==> src/rtl/i2s_sample_bridge.sv <==
// Slave-mode I2S bridge: left ADC word -> in_sample strobe, engine sample -> both DAC slots.
// Optional I2S_BRIDGE_STATS_EN adds frame_count / drop_count statistics outputs.
module i2s_sample_bridge #(
   parameter int data_width = 16,
   parameter int slot_bits  = 32
) (
   input  logic                  clk,
   input  logic                  reset,
   input  logic                  i2s_bclk,
   input  logic                  i2s_lrclk,
   input  logic                  i2s_sdin,
   output logic                  i2s_sdout,
   output logic [data_width-1:0] in_sample,
   output logic                  sample_ready,
   input  logic [data_width-1:0] engine_out_sample,
   input  logic                  engine_ready,
   input  logic                  clear_flags,
`ifdef I2S_BRIDGE_STATS_EN
   output logic [31:0]           frame_count,
   output logic [15:0]           drop_count,
`endif
   output logic                  overrun,
   output logic                  underrun
);

   localparam int CW = $clog2(slot_bits + 1);

   typedef enum logic [1:0] {RX_IDLE, RX_SKIP, RX_SHIFT, RX_DONE} rx_state_t;
   typedef enum logic       {TX_IDLE, TX_SHIFT} tx_state_t;

   logic [2:0] bclk_sync;
   logic [1:0] lr_sync, sd_sync;
   logic       lr_q;

   always_ff @(posedge clk or posedge reset)
      if (reset) begin
         bclk_sync <= '0;
         lr_sync   <= '0;
         sd_sync   <= '0;
      end else begin
         bclk_sync <= {bclk_sync[1:0], i2s_bclk};
         lr_sync   <= {lr_sync[0], i2s_lrclk};
         sd_sync   <= {sd_sync[0], i2s_sdin};
      end

   logic bclk_rise, bclk_fall, lr_s, sdin_s, lr_fell, lr_rose;
   assign bclk_rise = bclk_sync[1] & ~bclk_sync[2];
   assign bclk_fall = ~bclk_sync[1] & bclk_sync[2];
   assign lr_s      = lr_sync[1];
   assign sdin_s    = sd_sync[1];
   assign lr_fell   = bclk_rise & lr_q & ~lr_s;
   assign lr_rose   = bclk_rise & ~lr_q & lr_s;

   // word select is only meaningful at bit-clock rising edges
   always_ff @(posedge clk or posedge reset)
      if (reset)          lr_q <= 1'b0;
      else if (bclk_rise) lr_q <= lr_s;

   // ---------------- receive ----------------
   rx_state_t             rx_state, rx_next;
   logic [CW-1:0]         rx_ctr;
   logic [data_width-2:0] rx_shift;
   logic [data_width-1:0] rx_word;
   logic                  rx_shift_en, rx_ctr_clr, rx_word_done;

   assign rx_word = {rx_shift, sdin_s};

   always_ff @(posedge clk or posedge reset)
      if (reset) rx_state <= RX_IDLE;
      else       rx_state <= rx_next;

   always_comb begin
      rx_next = rx_state;
      case (rx_state)
         RX_IDLE:  if (lr_fell) rx_next = RX_SKIP;
         RX_SKIP:  if (lr_rose) rx_next = RX_IDLE;
                   else if (bclk_rise) rx_next = RX_SHIFT;
         RX_SHIFT: if (lr_rose) rx_next = RX_IDLE;
                   else if (bclk_rise && rx_ctr == CW'(data_width - 1)) rx_next = RX_DONE;
         RX_DONE:  rx_next = RX_IDLE;
         default:  rx_next = RX_IDLE;
      endcase
   end

   always_comb begin
      rx_shift_en  = 1'b0;
      rx_ctr_clr   = 1'b0;
      rx_word_done = 1'b0;
      case (rx_state)
         RX_SKIP:  rx_ctr_clr = bclk_rise & ~lr_rose;
         RX_SHIFT: begin
            rx_shift_en  = bclk_rise & ~lr_rose;
            rx_word_done = bclk_rise & ~lr_rose & (rx_ctr == CW'(data_width - 1));
         end
         default: ;
      endcase
   end

   always_ff @(posedge clk or posedge reset)
      if (reset) begin
         rx_ctr       <= '0;
         rx_shift     <= '0;
         in_sample    <= '0;
         sample_ready <= 1'b0;
         overrun      <= 1'b0;
      end else begin
         if (rx_ctr_clr) rx_ctr <= '0;
         else if (rx_shift_en) begin
            rx_shift <= rx_word[data_width-2:0];
            rx_ctr   <= rx_ctr + CW'(1);
         end
         sample_ready <= rx_word_done & engine_ready;
         if (rx_word_done && engine_ready) in_sample <= rx_word;
         // a busy engine loses the word; the set beats a coincident clear
         if (rx_word_done && !engine_ready) overrun <= 1'b1;
         else if (clear_flags)              overrun <= 1'b0;
      end

   // ---------------- transmit ----------------
   tx_state_t             tx_state, tx_next;
   logic [CW-1:0]         tx_ctr;
   logic [data_width-1:0] tx_hold, tx_shift;
   logic                  ready_q, tx_fresh, tx_pend;
   logic                  tx_capture, tx_load, tx_step, tx_end, tx_left_load;

   assign tx_capture   = engine_ready & ~ready_q;
   assign tx_left_load = tx_load & ~lr_q;

   always_ff @(posedge clk or posedge reset)
      if (reset) tx_state <= TX_IDLE;
      else       tx_state <= tx_next;

   always_comb begin
      tx_next = tx_state;
      if (tx_load) tx_next = TX_SHIFT;
      else if (tx_state == TX_SHIFT && bclk_fall && tx_ctr == CW'(data_width)) tx_next = TX_IDLE;
   end

   // a new slot always restarts the shifter, so a short slot cannot skew the next one
   always_comb begin
      tx_load = bclk_fall & tx_pend;
      tx_step = 1'b0;
      tx_end  = 1'b0;
      if (tx_state == TX_SHIFT && bclk_fall && !tx_pend) begin
         tx_step = (tx_ctr != CW'(data_width));
         tx_end  = (tx_ctr == CW'(data_width));
      end
   end

   always_ff @(posedge clk or posedge reset)
      if (reset) begin
         ready_q   <= 1'b0;
         tx_hold   <= '0;
         tx_fresh  <= 1'b0;
         tx_pend   <= 1'b0;
         tx_shift  <= '0;
         tx_ctr    <= '0;
         i2s_sdout <= 1'b0;
         underrun  <= 1'b0;
      end else begin
         ready_q <= engine_ready;
         if (tx_capture) tx_hold <= engine_out_sample;
         if (tx_capture)        tx_fresh <= 1'b1;
         else if (tx_left_load) tx_fresh <= 1'b0;
         if (bclk_rise && (lr_s != lr_q)) tx_pend <= 1'b1;
         else if (tx_load)                tx_pend <= 1'b0;
         if (tx_load) begin
            i2s_sdout <= tx_hold[data_width-1];
            tx_shift  <= {tx_hold[data_width-2:0], 1'b0};
            tx_ctr    <= CW'(1);
         end else if (tx_step) begin
            i2s_sdout <= tx_shift[data_width-1];
            tx_shift  <= {tx_shift[data_width-2:0], 1'b0};
            tx_ctr    <= tx_ctr + CW'(1);
         end else if (tx_end) begin
            i2s_sdout <= 1'b0;
         end
         if (tx_left_load && !tx_fresh) underrun <= 1'b1;
         else if (clear_flags)          underrun <= 1'b0;
      end

`ifdef I2S_BRIDGE_STATS_EN
   logic drop_evt;
   assign drop_evt = rx_word_done & ~engine_ready;

   always_ff @(posedge clk or posedge reset)
      if (reset) begin
         frame_count <= '0;
         drop_count  <= '0;
      end else if (clear_flags) begin
         frame_count <= 32'(rx_word_done);
         drop_count  <= 16'(drop_evt);
      end else begin
         if (rx_word_done) frame_count <= frame_count + 32'd1;
         if (drop_evt && drop_count != 16'hFFFF) drop_count <= drop_count + 16'd1;
      end
`endif

endmodule

==> config.mk <==
export PLATFORM = asap7
export DESIGN_NAME = i2s_sample_bridge
export DESIGN_NICKNAME = d
export VERILOG_FILES = /design/src/rtl/i2s_sample_bridge.sv
export SDC_FILE = /design/constraint.sdc
export NUM_CORES = 1
export LEC_CHECK = 0
export ABC_AREA = 1
export BUFFER_PORTS_ARGS = -buffer_cell BUFx2_ASAP7_75t_R
export CAP_MARGIN = 10
export CORE_ASPECT_RATIO = 1.4
export CORE_MARGIN = 1.2
export CORE_UTILIZATION = 32
export CORNER = BC
export DETAILED_ROUTE_END_ITERATION = 12
export MAX_ROUTING_LAYER = M5
export SLEW_MARGIN = 10
export SYNTH_ARGS = -nofsm -noshare
export SYNTH_HDL_FRONTEND = slang
export SYNTH_SLANG_ARGS = --single-unit
==> constraint.sdc <==
# times in ps, capacitances in fF
create_clock -name clk -period 210 [get_ports clk]
set_input_delay 42 -clock clk [delete_from_list [all_inputs] [get_ports clk]]
set_output_delay 42 -clock clk [all_outputs]
set_load 2 [all_outputs]
==> Yosys cells after proc, flatten, opt, wreduce, memory -nomap -nowiden <==
Index checks and enable logic that the tools add are counted.
{ "word_totals": {"register_bits": 93, "wordCells": 101, "output_inout_bits": 20, "input_bits": 23} }
{ "op_classes": {"n_reduce_logical": 22, "mux": 29, "n_eq_ne": 10, "bitwise": 19, "n_addsub": 2} }
{ "op_table": {"columns": ["op", "n"], "rows": [
  ["$mux W16", 2],
  ["$mux W6", 4],
  ["$mux W1", 17],
  ["$reduce_bool A2 Y1", 7],
  ["$add A6 B1 Y6 const B", 2],
  ["$and A1 B1 Y1", 12],
  ["$mux W2", 5],
  ["$logic_and A1 B1 Y1", 8],
  ["$pmux W2 S4", 1],
  ["$not A1 Y1", 7],
  ["$eq A6 B4 Y1 const B", 1],
  ["$eq A6 B5 Y1 const B", 1],
  ["$ne A3 B3 Y1 const B", 2],
  ["$ne A6 B5 Y1 const B", 1],
  ["$eq A2 B2 Y1 const B", 2],
  ["$logic_not A1 Y1", 3],
  ["$reduce_and A3 Y1", 1],
  ["$reduce_bool A3 Y1", 1],
  ["$eq A2 B1 Y1 const B", 1],
  ["$logic_not A2 Y1", 1],
  ["$ne A2 B2 Y1 const B", 1],
  ["$reduce_and A2 Y1", 1],
  ["$ne A1 B1 Y1", 1]
]} }

==> Logic depth before layout (Yosys ltp) <==
Gate-level depths: netlist of run 1.
{ "logic_depth": {"depth_word": 10, "depth_mapped": 9, "ltp_nobuf": 8} }

==> Worst setup path before layout of run 1 <==
No wires, ideal clock.
{ "synth_timing": {"kind": "register to register", "start": "register rx_ctr[0]", "end": "register in_sample[10]", "stages_incl_launch_ff": 9, "slack_ps": 14.8, "setup_time_ps": 14.9, "n_path_buf": 1, "t_arrival_ps": 180.3, "t_required_ps": 195.1, "synth_period_minus_slack_ps": 195.2, "cell_sequence": "DFFASRHQNx1 NOR2x2 NAND2x2 INVx2 NAND2x1 NOR2x2 BUFx2 AO21x1 NAND2x2"} }
{ "synth_between": {"elab_chain_cells": 4} }
{ "synth_rtl": {"columns": ["item", "line_no", "rtl"], "rows": [
  ["start, declared", "61", "logic [CW-1:0] rx_ctr;"],
  ["start signal, assigned", "110", "rx_ctr <= rx_ctr + CW'(1);"],
  ["$eq A6 B4 Y1", "93", "rx_word_done = bclk_rise & ~lr_rose & (rx_ctr == CW'(data_width - 1));"],
  ["$and A1 B1 Y1", "93", null],
  ["$mux W1", "89", "case (rx_state)"],
  ["$logic_and A1 B1 Y1", "113", "if (rx_word_done && engine_ready) in_sample <= rx_word;"],
  ["end signal, assigned", "113", null],
  ["end, declared", "13", "output logic [data_width-1:0] in_sample,"]
]} }
Every way passes these cells.
A chain may end at the register's enable or synchronous reset.

==> Worst setup path in the final report of run 1 <==
{ "layout_timing": {"start": "register lr_q", "end": "register in_sample[14]"} }
{ "layout_between": {"elab_chain_cells": 8} }
{ "layout_rtl": {"columns": ["item", "line_no", "rtl"], "rows": [
  ["start, declared", "33", "logic lr_q;"],
  ["start signal, assigned", "57", "else if (bclk_rise) lr_q <= lr_s;"],
  ["$not A1 Y1", "52", "assign lr_rose = bclk_rise & ~lr_q & lr_s;"],
  ["$and A1 B1 Y1 (2 in series)", "52", null],
  ["$not A1 Y1", "93", null],
  ["$and A1 B1 Y1 (2 in series)", "93", null],
  ["$mux W1", "89", null],
  ["$logic_and A1 B1 Y1", "113", null]
]} }
Every way passes these cells.

==> impl.org, run 1 <==
** Outcome
- The flow ran to the end, and the final reports show no timing, DRC or antenna violations.

** Timing
- Worst Hold Margin :: 3.36 ps
- Worst rel slew slack :: 0.0437
- Max Clock Skew :: 3.52 ps
- At the pin with the least slew margin, the transition time is 306 ps.
- Period utilisation layout :: 0.967
- Static timing analysis puts the maximum clock frequency at 4920 MHz.
- PnR worst setup slack :: 6.91 ps
- For the finished layout, the period the worst path requires is 203 ps.
- The count of final hold-check violations came to 0.
- Final Setup Violations :: 0
- Final Max Tran Viols :: 0
- RSZ-0062 raised after global routing :: false

** Synthesis
- Yosys cell types :: 28
- The most used flip-flop cell after synthesis is DFFASRHQNx1.
- Yosys warning count :: 1
- The commonest cells after synthesis are DFFASRHQNx1 (92), INVx1 (60), AO21x1 (56), NOR2x1 (49), NAND2x1 (33).
- Summed over all instances, the cell type with the most area after synthesis is DFFASRHQNx1.
- Synthesis produced 424 cells.
- Area share of the largest cell type after synthesis :: 0.534
- In the synthesized netlist the async set-or-reset flop fraction comes to 1.00.
- Main area contributors after synthesis :: DFFASRHQNx1 (53%), AO21x1 (7.5%), NOR2x1 (6.6%), NAND2x2 (5.1%), NAND2x1 (4.4%)
- Synthesis inferred 92 register bits.
- Area of the mapped netlist :: 65.3 um2
- Post-synthesis sequential area ratio :: 0.534
- Most common cell in the netlist :: DFFASRHQNx1
- Syn Area/Cell :: 0.154 um2

** Critical path
- Crit-path most repeated cell :: NOR2x1
- CP Capture Type :: register
- The number of buffers and inverters on the critical path is 1.
- Counting buffers and inverters, the worst setup path is 8 cells deep.
- The worst setup path is launched from a register.
- Category of the most critical setup path :: register to register
- Cell chain of the critical path :: INVx1 -> NOR2x1 -> NOR2x2 -> NAND2x2 -> NOR2x2 -> AND2x4 -> NOR2x1 -> NOR2x1
- Crit Path Max Fanout :: 16
- Critical Path RT :: 247 ps
- For the worst flop-to-flop path, the logic depth is 8.
- Arrival time worst endpoint :: 240 ps
- Slowest cell on the critical path :: DFFASRHQNx1
- For this run, the slowest stage of the critical path takes 49 ps.
- Crit path max-delay family :: simple AND/OR/NAND/NOR gates

** CTS
- At the later pin of the worst-skew pair, clock insertion delay measures 49 ps.
- CTS tree :: done
- Clk pin slew, worst setup/hold paths :: 21 ps
- Longest Clk Path Bufs :: 2
- Root buffer cell :: BUFx4
- Number of buffers created by CTS :: 9
- H-tree depth reported by CTS :: 3
- Number of sinks on the clock net :: 92

** Drt
- Starting DRT DRC Count :: 84
- Post-DR wirelength/cell :: 1.59 um
- DRC :: 0
- DRT Pass-1 Iters :: 4
- Using the TritonRoute via totals, the vias-per-cell ratio works out to 5.72.
- Remaining antenna violation count :: 0
- Total number of vias :: 4038
- Summed over all layers, the routed wires come to 1120 um.

** Finish
- # fillers :: 973
- Diode count :: 0
- After the last flow step, the layout net total stands at 600.
- Non-Filler Cell Area, Final :: 78.6 um2
- Ratio of cells with drive above 1 in the final layout :: 0.256
- Signed area change from the synthesized netlist to the final layout :: 20.3%

** Pwr
- Dividing total power by cell area gives a power density of 23500 nW/um2.
- Summed over all cells, the static leakage comes to 36.8 nW.
- VDD IR max :: 6.35 mV
- Final total power :: 0.00185 W

** Die
- The floorplan step set the die height to 19.3 um.
- Initial Utilization :: 0.326
- The floorplan has 62 rows.
- The die covers 280 um2.
- Number of placed I/O pins :: 43
- Die boundary width :: 14.5 um
- Std-Cell Core Area :: 201 um2

** Min path
- Hold Path Stages :: 2
- The worst hold path belongs to the class input port to register.

** Global route
- The number of global-route vias before repair is 3936.
- Overflow after GRT :: 0
- First-pass GRT wire length :: 1880 um
- Across every metal layer, demand over resource in global routing totals 0.0675.
- Entering global routing, the biggest net connects 93 pins.

** Flow run
- The tool flagged a number of max-cap violations equal to 0.

** Placement
- Pre-CTS setup slack :: -3.24 ps
- Half-perimeter wire length of the detailed placement result :: 798 um
- Routability-driven placement finished with a final weighted congestion of 0.566.
- Count of buffers inserted at the top-level ports :: 42
- Area post-placement :: 75.7 um2
==> placed cells by master (no fill, tap or decap), types with 3 or more instances in the layout <==
cell type | synthesis | routed
DFFASRHQNx1 | 92 | 92
TIEHIx1 | 1 | 92
INVx1 | 60 | 59
AO21x1 | 56 | 56
BUFx2 | 14 | 53
NOR2x1 | 49 | 49
NAND2x1 | 33 | 33
NAND2x2 | 23 | 23
OA21x2 | 18 | 18
OAI21x1 | 16 | 16
BUFx3 | 2 | 11
OAI22x1 | 10 | 10
BUFx4 | 0 | 9
AND3x1 | 7 | 7
NAND3x1 | 6 | 6
NOR2x2 | 5 | 5
AOI21x1 | 5 | 5
AND2x2 | 5 | 5
XOR2x2 | 5 | 5
INVx2 | 4 | 4
AO32x1 | 4 | 4
INVx5 | 0 | 4
BUFx6f | 1 | 3
==> logic make-up after synthesis <==
kind of cell / count (synthesis) / share of synthesized area
AO/OA/AOI/OAI: 111 / 0.174
buffers and inverters: 83 / 0.0694
XOR/XNOR: 5 / 0.0123
flip-flops: 92 / 0.534
other: 1 / 0.000669
AND/OR/NAND/NOR: 132 / 0.210
==> routing by layer <==
layer  track usage  vias up  routed length [um]
M4          0.0117       32                  58
M5          0.0218        0                  39
M3           0.109      148                 587
M1               -     1554                   -
M6               -        0                   0
M2           0.110     2304                 434
M7               -        -                   0
==> final timing paths <==
path                                            from             to  slack, ps
worst max register to register                  lr_q  in_sample[14]          7
worst max-delay path                            lr_q  in_sample[14]          7
max in group asynchronous                      reset      rx_ctr[3]        105
worst min-delay path            engine_out_sample[4]     tx_hold[4]          3
min in group asynchronous                      reset     tx_hold[4]          6
worst min register to register          bclk_sync[0]   bclk_sync[1]         31
==> power breakdown <==
group          switching (W)  internal (W)
sequential         0.0000927      0.000712
clock               0.000243      0.000164
combinational       0.000339      0.000296
total               0.000675       0.00117
==> through the flow <==
stage          utilization  TNS [ps]  std cells
2_1_floorplan            -         0        515
6_report             0.392         0        706
4_1_cts              0.388         0        698
3_3_place_gp         0.377     -2.92        676
3_5_place_dp         0.377     -9.57        676
5_1_grt              0.392         0        706
==> layout make-up <==
| cell class | count | area, um2 | area share |
|---|---|---|---|
| Sequential cell | 92 | 34.9 | 0.444 |
| Tap cell | 124 | 3.62 | 0.0460 |
| Timing Repair Buffer | 69 | 5.50 | 0.0699 |
| Tie cell | 92 | 4.02 | 0.0512 |
| Clock buffer | 11 | 1.27 | 0.0161 |
| Clock inverter | 5 | 0.496 | 0.00630 |
| Multi-Input combinational cell | 248 | 25.9 | 0.329 |
| Inverter | 65 | 2.96 | 0.0376 |
==> worst register-to-register path, delay by kind of cell, from the launching register on <==
kind	cells	stage delay [ps]
buf+inv	1	18
flops	1	49
simple gates	7	124
==> flip-flops by register name (all words and copies together) (netlist names), 2 cells and up <==
name	count
sd_sync	2
tx_shift	15
rx_ctr	6
tx_ctr	6
tx_hold	16
rx_state	2
rx_shift	15
lr_sync	2
in_sample	16
bclk_sync	3
==> what timing repair did <==
action,CTS,global route
hold endpoints to repair,3,5
endpoints found under the setup margin,5,15
gates resized for setup,2,1
hold buffers,6,5
pin swaps,0,1
setup buffers,0,3
(Power assumes the default switching activity.)
==> run 2: changes to the inputs <==
Settings changed: CORE_UTILIZATION 32 to 45, PLACE_DENSITY from default to 0.67.
==> impl.org, run 2 (synthesis results as in run 1) <==
** Pwr
- Across the VDD grid, the largest voltage drop is 8.22 mV.
- Switching power :: 0.000671 W
- Of the total power, the share spent switching nets is 0.367.
- The internal power of the cells totals 0.00116 W.
- Of the total power, registers draw 0.440.
- Power spread over the standard cell area amounts to 23500 nW/um2.
- Leak :: 36.6 nW
- Logic pwr share :: 0.343
- The share of total power dissipated in the clock network is 0.217.

** Die
- The initial utilization of the core area, before any placement, comes to 0.461.
- Die height :: 16.7 um
- In this run the core area contains 52 standard-cell rows.
- Die boundary width :: 12.6 um
- 43 I/O pins were placed.
- Full die area :: 210 um2
- The floorplan step defined a core boundary enclosing 142 um2.

** Drt
- M4 routed WL :: 58 um
- The routed layout has 4016 vias.
- Post-DR wirelength/cell :: 1.55 um
- Before antenna repair, the detailed router went through 4 iterations.
- Via density per instance :: 5.90
- In the final routing, the length of wire on M2 measures 388 um.
- Wires add up to 1050 um.
- For this block, the initial DRC count from the detailed router was 87.
- Routed length on M3 :: 569 um
- In this run the remaining antenna-violating nets after routing total 0.
- In the routed design, unresolved DRC markers number 0.
- Highest routing layer actually used :: M5

** Finish
- Storage cell area :: 34.9 um2
- The area growth from synthesis to layout is 18.8%.
- Once layout is complete, the utilization of the core stands at 0.548.
- Layout Nets :: 595
- The top cell types in the final layout, fill and taps aside, are DFFASRHQNx1 (92), TIEHIx1 (92), INVx1 (59).
- # fillers :: 752
- Biggest regs :: in_sample: 16 flops, tx_hold: 16 flops
- Ratio of cells with drive above 1 in the final layout :: 0.250
- Diode count :: 0
- Area taken by multi-input logic gates :: 25.9 um2

** Critical path
- For this design, the slowest cell found on the critical path is DFFASRHQNx1.
- CP Capture Type :: register
- Together, buffers and inverters on the worst path number 3.
- The worst register-to-register path has a depth of 8.
- Worst setup path startpoint :: lr_q
- Crit Reg-Reg Startpoint :: lr_q
- Maximum single-stage delay on the critical path :: 50 ps
- In this run the number of cells on the critical path is 8.
- R2R Path End :: rx_ctr[4]
- Setup crit end :: rx_ctr[4]
- STA classifies the critical path startpoint as a register.
- Crit Path Max Fanout :: 29
- Crit-path most repeated cell :: AOI21x1
- Arrival time worst endpoint :: 234 ps
- The setup path with the least slack is of type register to register.
- Among cell families on the critical path, the largest total delay comes from buffers and inverters.
- For the worst setup path, the data required time is 246 ps.
- Worst setup slack for register-to-register paths :: 11 ps
- Cell chain of the critical path :: INVx1 -> NOR2x1 -> NOR2x2 -> NAND2x2 -> BUFx6f -> INVx2 -> AOI21x1 -> AOI21x1

** CTS
- After clock tree synthesis, the repair step resized 0 gates.
- No sink is reached through more buffers than the 2 on the longest clock path.
- Clock Latency Late Sink :: 49 ps
- For this design, the sink count on the clock tree is 92.
- Counting the buffers created by CTS gives 9.
- CTS placed an instance of BUFx4 at the clock tree root.
- H-tree depth reported by CTS :: 3
- Post-CTS Setup Repair Bufs :: 0
- Clk pin slew, worst setup/hold paths :: 22 ps
- CTS tree :: done

** Min path
- The worst hold path was traced through 2 stages.
- HP Class :: input port to register

** Timing
- RSZ-0062 raised after global routing :: false
- For the pin with the worst max-slew slack, the measured transition is 82.2 ps.
- Final Max Tran Viols :: 0
- Period utilisation layout :: 0.946
- Number of failing hold endpoints at the final stage :: 0
- Headroom to the max-slew limit came out at 0.743.
- Based on the critical path, the design can be clocked at up to 5040 MHz.
- Setup TNS :: 0 ps
- Subtracting the final worst setup slack from the clock period gives 199 ps.
- Max Clock Skew :: 3.48 ps
- Final Setup Violations :: 0

** Outcome
- Run status :: finished clean

** Global route
- Global routing finished with a remaining overflow of 0.
- First-pass GRT wire length :: 1800 um
- The number of global-route vias before repair came to 3856.
- In the global route stage, overall resource usage came out at 0.0830.
- Maximum number of pins on one net before global-route repair :: 52

** Flow run
- Max-cap violations in this run came to 0.

** Placement
- Routability-driven placement finished with a final weighted congestion of 0.578.
- Detailed placement ended at an HPWL of 771 um.
- Count of buffers inserted at the top-level ports :: 42
==> run 2: changes by cell type in the layout (fill, tap and decap cells not counted), sizes merged <==
cell  before  now
BUF       80   74
INV       70   71
==> run 2: repair_timing <==
| action | 4_1_cts | 5_1_grt |
|---|---|---|
| hold endpoints to repair | 3 | 0 |
| hold buffers | 6 | 0 |
| setup endpoints to repair | 0 | 0 |
==> run 2: how the worst min path moves through the flow <==
stage,from,endpoint
floorplan,bclk_sync[0],bclk_sync[1]
global placement,sd_sync[0],sd_sync[1]
global route,engine_out_sample[7],tx_hold[7]
finish,engine_out_sample[7],tx_hold[7]
detailed placement,lr_sync[0],lr_sync[1]
CTS,engine_out_sample[5],tx_hold[5]
==> run 2: per-stage QoR <==
stage	power (W)	cell area, um2	cells	hold slack (ps)	worst slack (ps)
global route	0.00189	77.7	681	0.616	0.754
detailed placement	0.00145	75.5	659	31.3	13.1
floorplan	0.00137	69.3	515	30.8	0.0226
CTS	0.00184	77.7	681	2.06	9.86
finish	0.00183	77.7	681	3.22	11.4
global placement	0.00144	75.5	659	31.1	15.9
==> run 2: metal layers <==
| metal | vias to the layer above | GRT usage |
|---|---|---|
| M6 | 0 | - |
| M3 | 165 | 0.135 |
| M7 | - | - |
| M4 | 35 | 0.0167 |
| M1 | 1544 | - |
| M5 | 0 | 0.0220 |
| M2 | 2272 | 0.136 |
==> run 2: worst reg2reg max path, stage by stage, from the launching register on <==
cell and delay [ps]:
DFFASRHQNx1 50, INVx1 18, NOR2x1 18, NOR2x2 16, NAND2x2 11, BUFx6f 22, INVx2 24, AOI21x1 15
AOI21x1 11
==> run 2: layout make-up <==
type	instances	share of cell area
Tie cell	92	0.0518
Timing Repair Buffer	64	0.0668
Tap cell	104	0.0391
Clock inverter	6	0.00695
Multi-Input combinational cell	248	0.333
Sequential cell	92	0.449
Clock buffer	10	0.0148
Inverter	65	0.0379
==> run 2: power groups by stage <==
stage	Sequential (W)	Clock, W	Combinational [W]
6_report	0.000804	0.000396	0.000628
5_1_grt	0.000813	0.000420	0.000659
4_1_cts	0.000806	0.000403	0.000630
3_5_place_dp	0.000823	0	0.000625
3_3_place_gp	0.000821	0	0.000618
2_1_floorplan	0.000818	0	0.000554
==> run 3: changes to the inputs <==
Settings changed: ABC_CLOCK_PERIOD_IN_PS from default to 190, PLACE_DENSITY 0.67 to default.
Clock period 210 ps to 190 ps, I/O delays scaled along.
==> impl.org, run 3 (synthesis results as in run 1) <==
** Finish
- Signed area change from the synthesized netlist to the final layout :: 23.6%
- Biggest regs :: in_sample: 16 flops, tx_hold: 16 flops
- Commonest cells after routing, fill and taps aside :: DFFASRHQNx1 (92), TIEHIx1 (92), BUFx2 (67)
- The repair_antennas step left the layout with diodes totalling 0.
- At the end of the flow, the number of nets in the layout was 625.
- Ratio of cells with drive above 1 in the final layout :: 0.290
- Non-Filler Cell Area, Final :: 80.8 um2

** Min path
- Hold Path Stages :: 3
- HP Class :: input port to register

** Flow run
- Max-cap violations in this run came to 0.

** Global route
- Global routing finished with a remaining overflow of 0.
- Total track usage :: 0.0904
- Entering global routing, the biggest net connects 41 pins.
- The first global-routing pass estimated 1940 um of wire.
- Vias in the first global route :: 4155

** Drt
- After detailed routing, the total wire length is 1140 um.
- Post-DR wirelength/cell :: 1.61 um
- DRT Pass-1 Iters :: 4
- Remaining antenna violation count :: 0
- Starting DRT DRC Count :: 121
- Summing over every cut layer, the via total after detailed routing is 4099.
- In the routed design, unresolved DRC markers number 0.
- Using the TritonRoute via totals, the vias-per-cell ratio works out to 5.77.

** Critical path
- Crit Path Max Fanout :: 17
- The critical path runs through a total of 8 cells.
- Arrival time worst endpoint :: 220 ps
- CP Capture Type :: register
- Slowest cell on the critical path :: DFFASRHQNx1
- Category of the worst setup path launch point :: register
- The number of buffers and inverters on the critical path is 2.
- Critical Path RT :: 225 ps
- Crit-path most repeated cell :: NAND2x2
- Cell chain of the critical path :: NOR2x2 -> NAND2x2 -> INVx2 -> NAND2x2 -> NOR2x2 -> BUFx6f -> AO21x1 -> NAND2x2
- Maximum single-stage delay on the critical path :: 51 ps
- Measured in cells, the most critical reg-to-reg path has a length of 8.
- Category of the most critical setup path :: register to register
- Crit path max-delay family :: simple AND/OR/NAND/NOR gates

** Placement
- Area post-placement :: 76.8 um2
- Half-perimeter wire length of the detailed placement result :: 823 um
- Global placement routability congestion :: 0.568
- Pre-CTS setup slack :: 7.91 ps
- Input and output buffers added on the ports amount to 42.

** Timing
- The worst path needs 184 ps of the cycle, external delays included.
- For this run, the top clock speed supported by timing is 5430 MHz.
- Final Setup Violations :: 0
- Number of failing hold endpoints at the final stage :: 0
- The max-slew violation total from the final report was 0.
- Clock skew on the completed layout was measured at 4.50 ps.
- In the finished design, the share of the clock period the worst path needs comes to 0.970.
- Setup TNS :: 0 ps
- Setup slack on the critical path of the routed design comes to 5.75 ps.
- RSZ-0062 raised after global routing :: false
- Worst Hold Margin :: 9.21 ps
- Worst rel slew slack :: 0.782
- For the pin with the worst max-slew slack, the measured transition is 69.7 ps.

** Pwr
- For this design the total switching power over the nets is 0.000750 W.
- Switching Fraction :: 0.358
- VDD sags by at most 7.16 mV.
- Internal power summed over all cells :: 0.00135 W
- Of the total power, combinational logic draws 0.352.
- Clock share of power :: 0.227
- The analysis attributes to cell leakage a power of 39.3 nW.
- For this design the ratio of total power to cell area is 25900 nW/um2.
- Sequential cell fraction of total power :: 0.421

** Die
- During I/O placement, the number of pins put on the boundary was 43.
- Full die area :: 210 um2
- For this configuration, the core starts out at a cell density of 0.461.
- Core Rows :: 52
- Die height :: 16.7 um
- Std-Cell Core Area :: 142 um2
- In this run the horizontal extent of the chip is 12.6 um.

** CTS
- The clock drives 92 sinks.
- In this run the deepest clock path goes through 2 buffers.
- The clock reaches the later pin of the worst-skew pair after 50 ps.
- Root buffer cell :: BUFx4
- Clock-pin slew was measured on the worst setup and hold paths at 22 ps.
- CTS tree :: done
- H-tree depth reported by CTS :: 3
- Number of buffers created by CTS :: 9

** Outcome
- The flow ran to the end, and the final reports show no timing, DRC or antenna violations.
[run 3: cell count changes in the layout (fill, tap and decap cells not counted), sizes merged]
cell and delta:
INV -3, BUF +32, CKINVDC +1
[run 3: power by group through the flow]
stage / clock network (W) / logic, W / registers [W]
floorplan: 0 / 0.000613 / 0.000902
global placement: 0 / 0.000720 / 0.000900
detailed placement: 0 / 0.000728 / 0.000902
CTS: 0.000482 / 0.000742 / 0.000883
global route: 0.000503 / 0.000776 / 0.000891
finish: 0.000476 / 0.000738 / 0.000882
[run 3: timing repair]
| action | in CTS | in global routing |
|---|---|---|
| hold endpoints to repair | 22 | 0 |
| setup buffers | 0 | 1 |
| endpoints found under the setup margin | 0 | 12 |
| resized for setup | 0 | 2 |
| hold buffers | 24 | 0 |
[run 3: through the flow]
step / instances / util / power, W
after floorplan: 515 / - / 0.00152
after global placement: 670 / 0.542 / 0.00162
after detailed placement: 670 / 0.542 / 0.00163
after CTS: 710 / 0.569 / 0.00211
after global routing: 711 / 0.570 / 0.00217
final: 711 / 0.570 / 0.00210
[run 3: area by class of cell]
type	count	area, um2
repair buffers	94	7.79
fillers	765	61.0
inverters	65	2.97
flip-flops and latches	92	34.9
multi-input cells	248	26.0
clock buffers	12	1.46
tie cells	92	4.02
well taps	104	3.03
clock inverters	4	0.627
[run 3: per-layer routing]
metal / routed length (um) / track usage / vias to the layer above / part of all wire
M1: - / - / 1604 / -
M3: 628 / 0.154 / 132 / 0.55
M7: 0 / - / - / 0
M2: 425 / 0.144 / 2328 / 0.37
M5: 39 / 0.0232 / 0 / 0.034
M6: 0 / - / 0 / 0
M4: 50 / 0.0156 / 35 / 0.044
[run 3: worst reg2reg max path, stage by stage, from the launching register on]
cell and delay (ps):
DFFASRHQNx1 51, NOR2x2 16, NAND2x2 13, INVx2 11, NAND2x2 12, NOR2x2 11
BUFx6f 17, AO21x1 30, NAND2x2 10
[run 3: path summary, 6_finish.rpt]
kind | start | end | slack [ps]
max | rx_ctr[0] | in_sample[11] | 6
min | i2s_sdin | sd_sync[0] | 9
max reg2reg | rx_ctr[0] | in_sample[11] | 6
min reg2reg | lr_sync[0] | lr_sync[1] | 31
max in group asynchronous | reset | tx_hold[0] | 116
min in group asynchronous | reset | in_sample[10] | 12
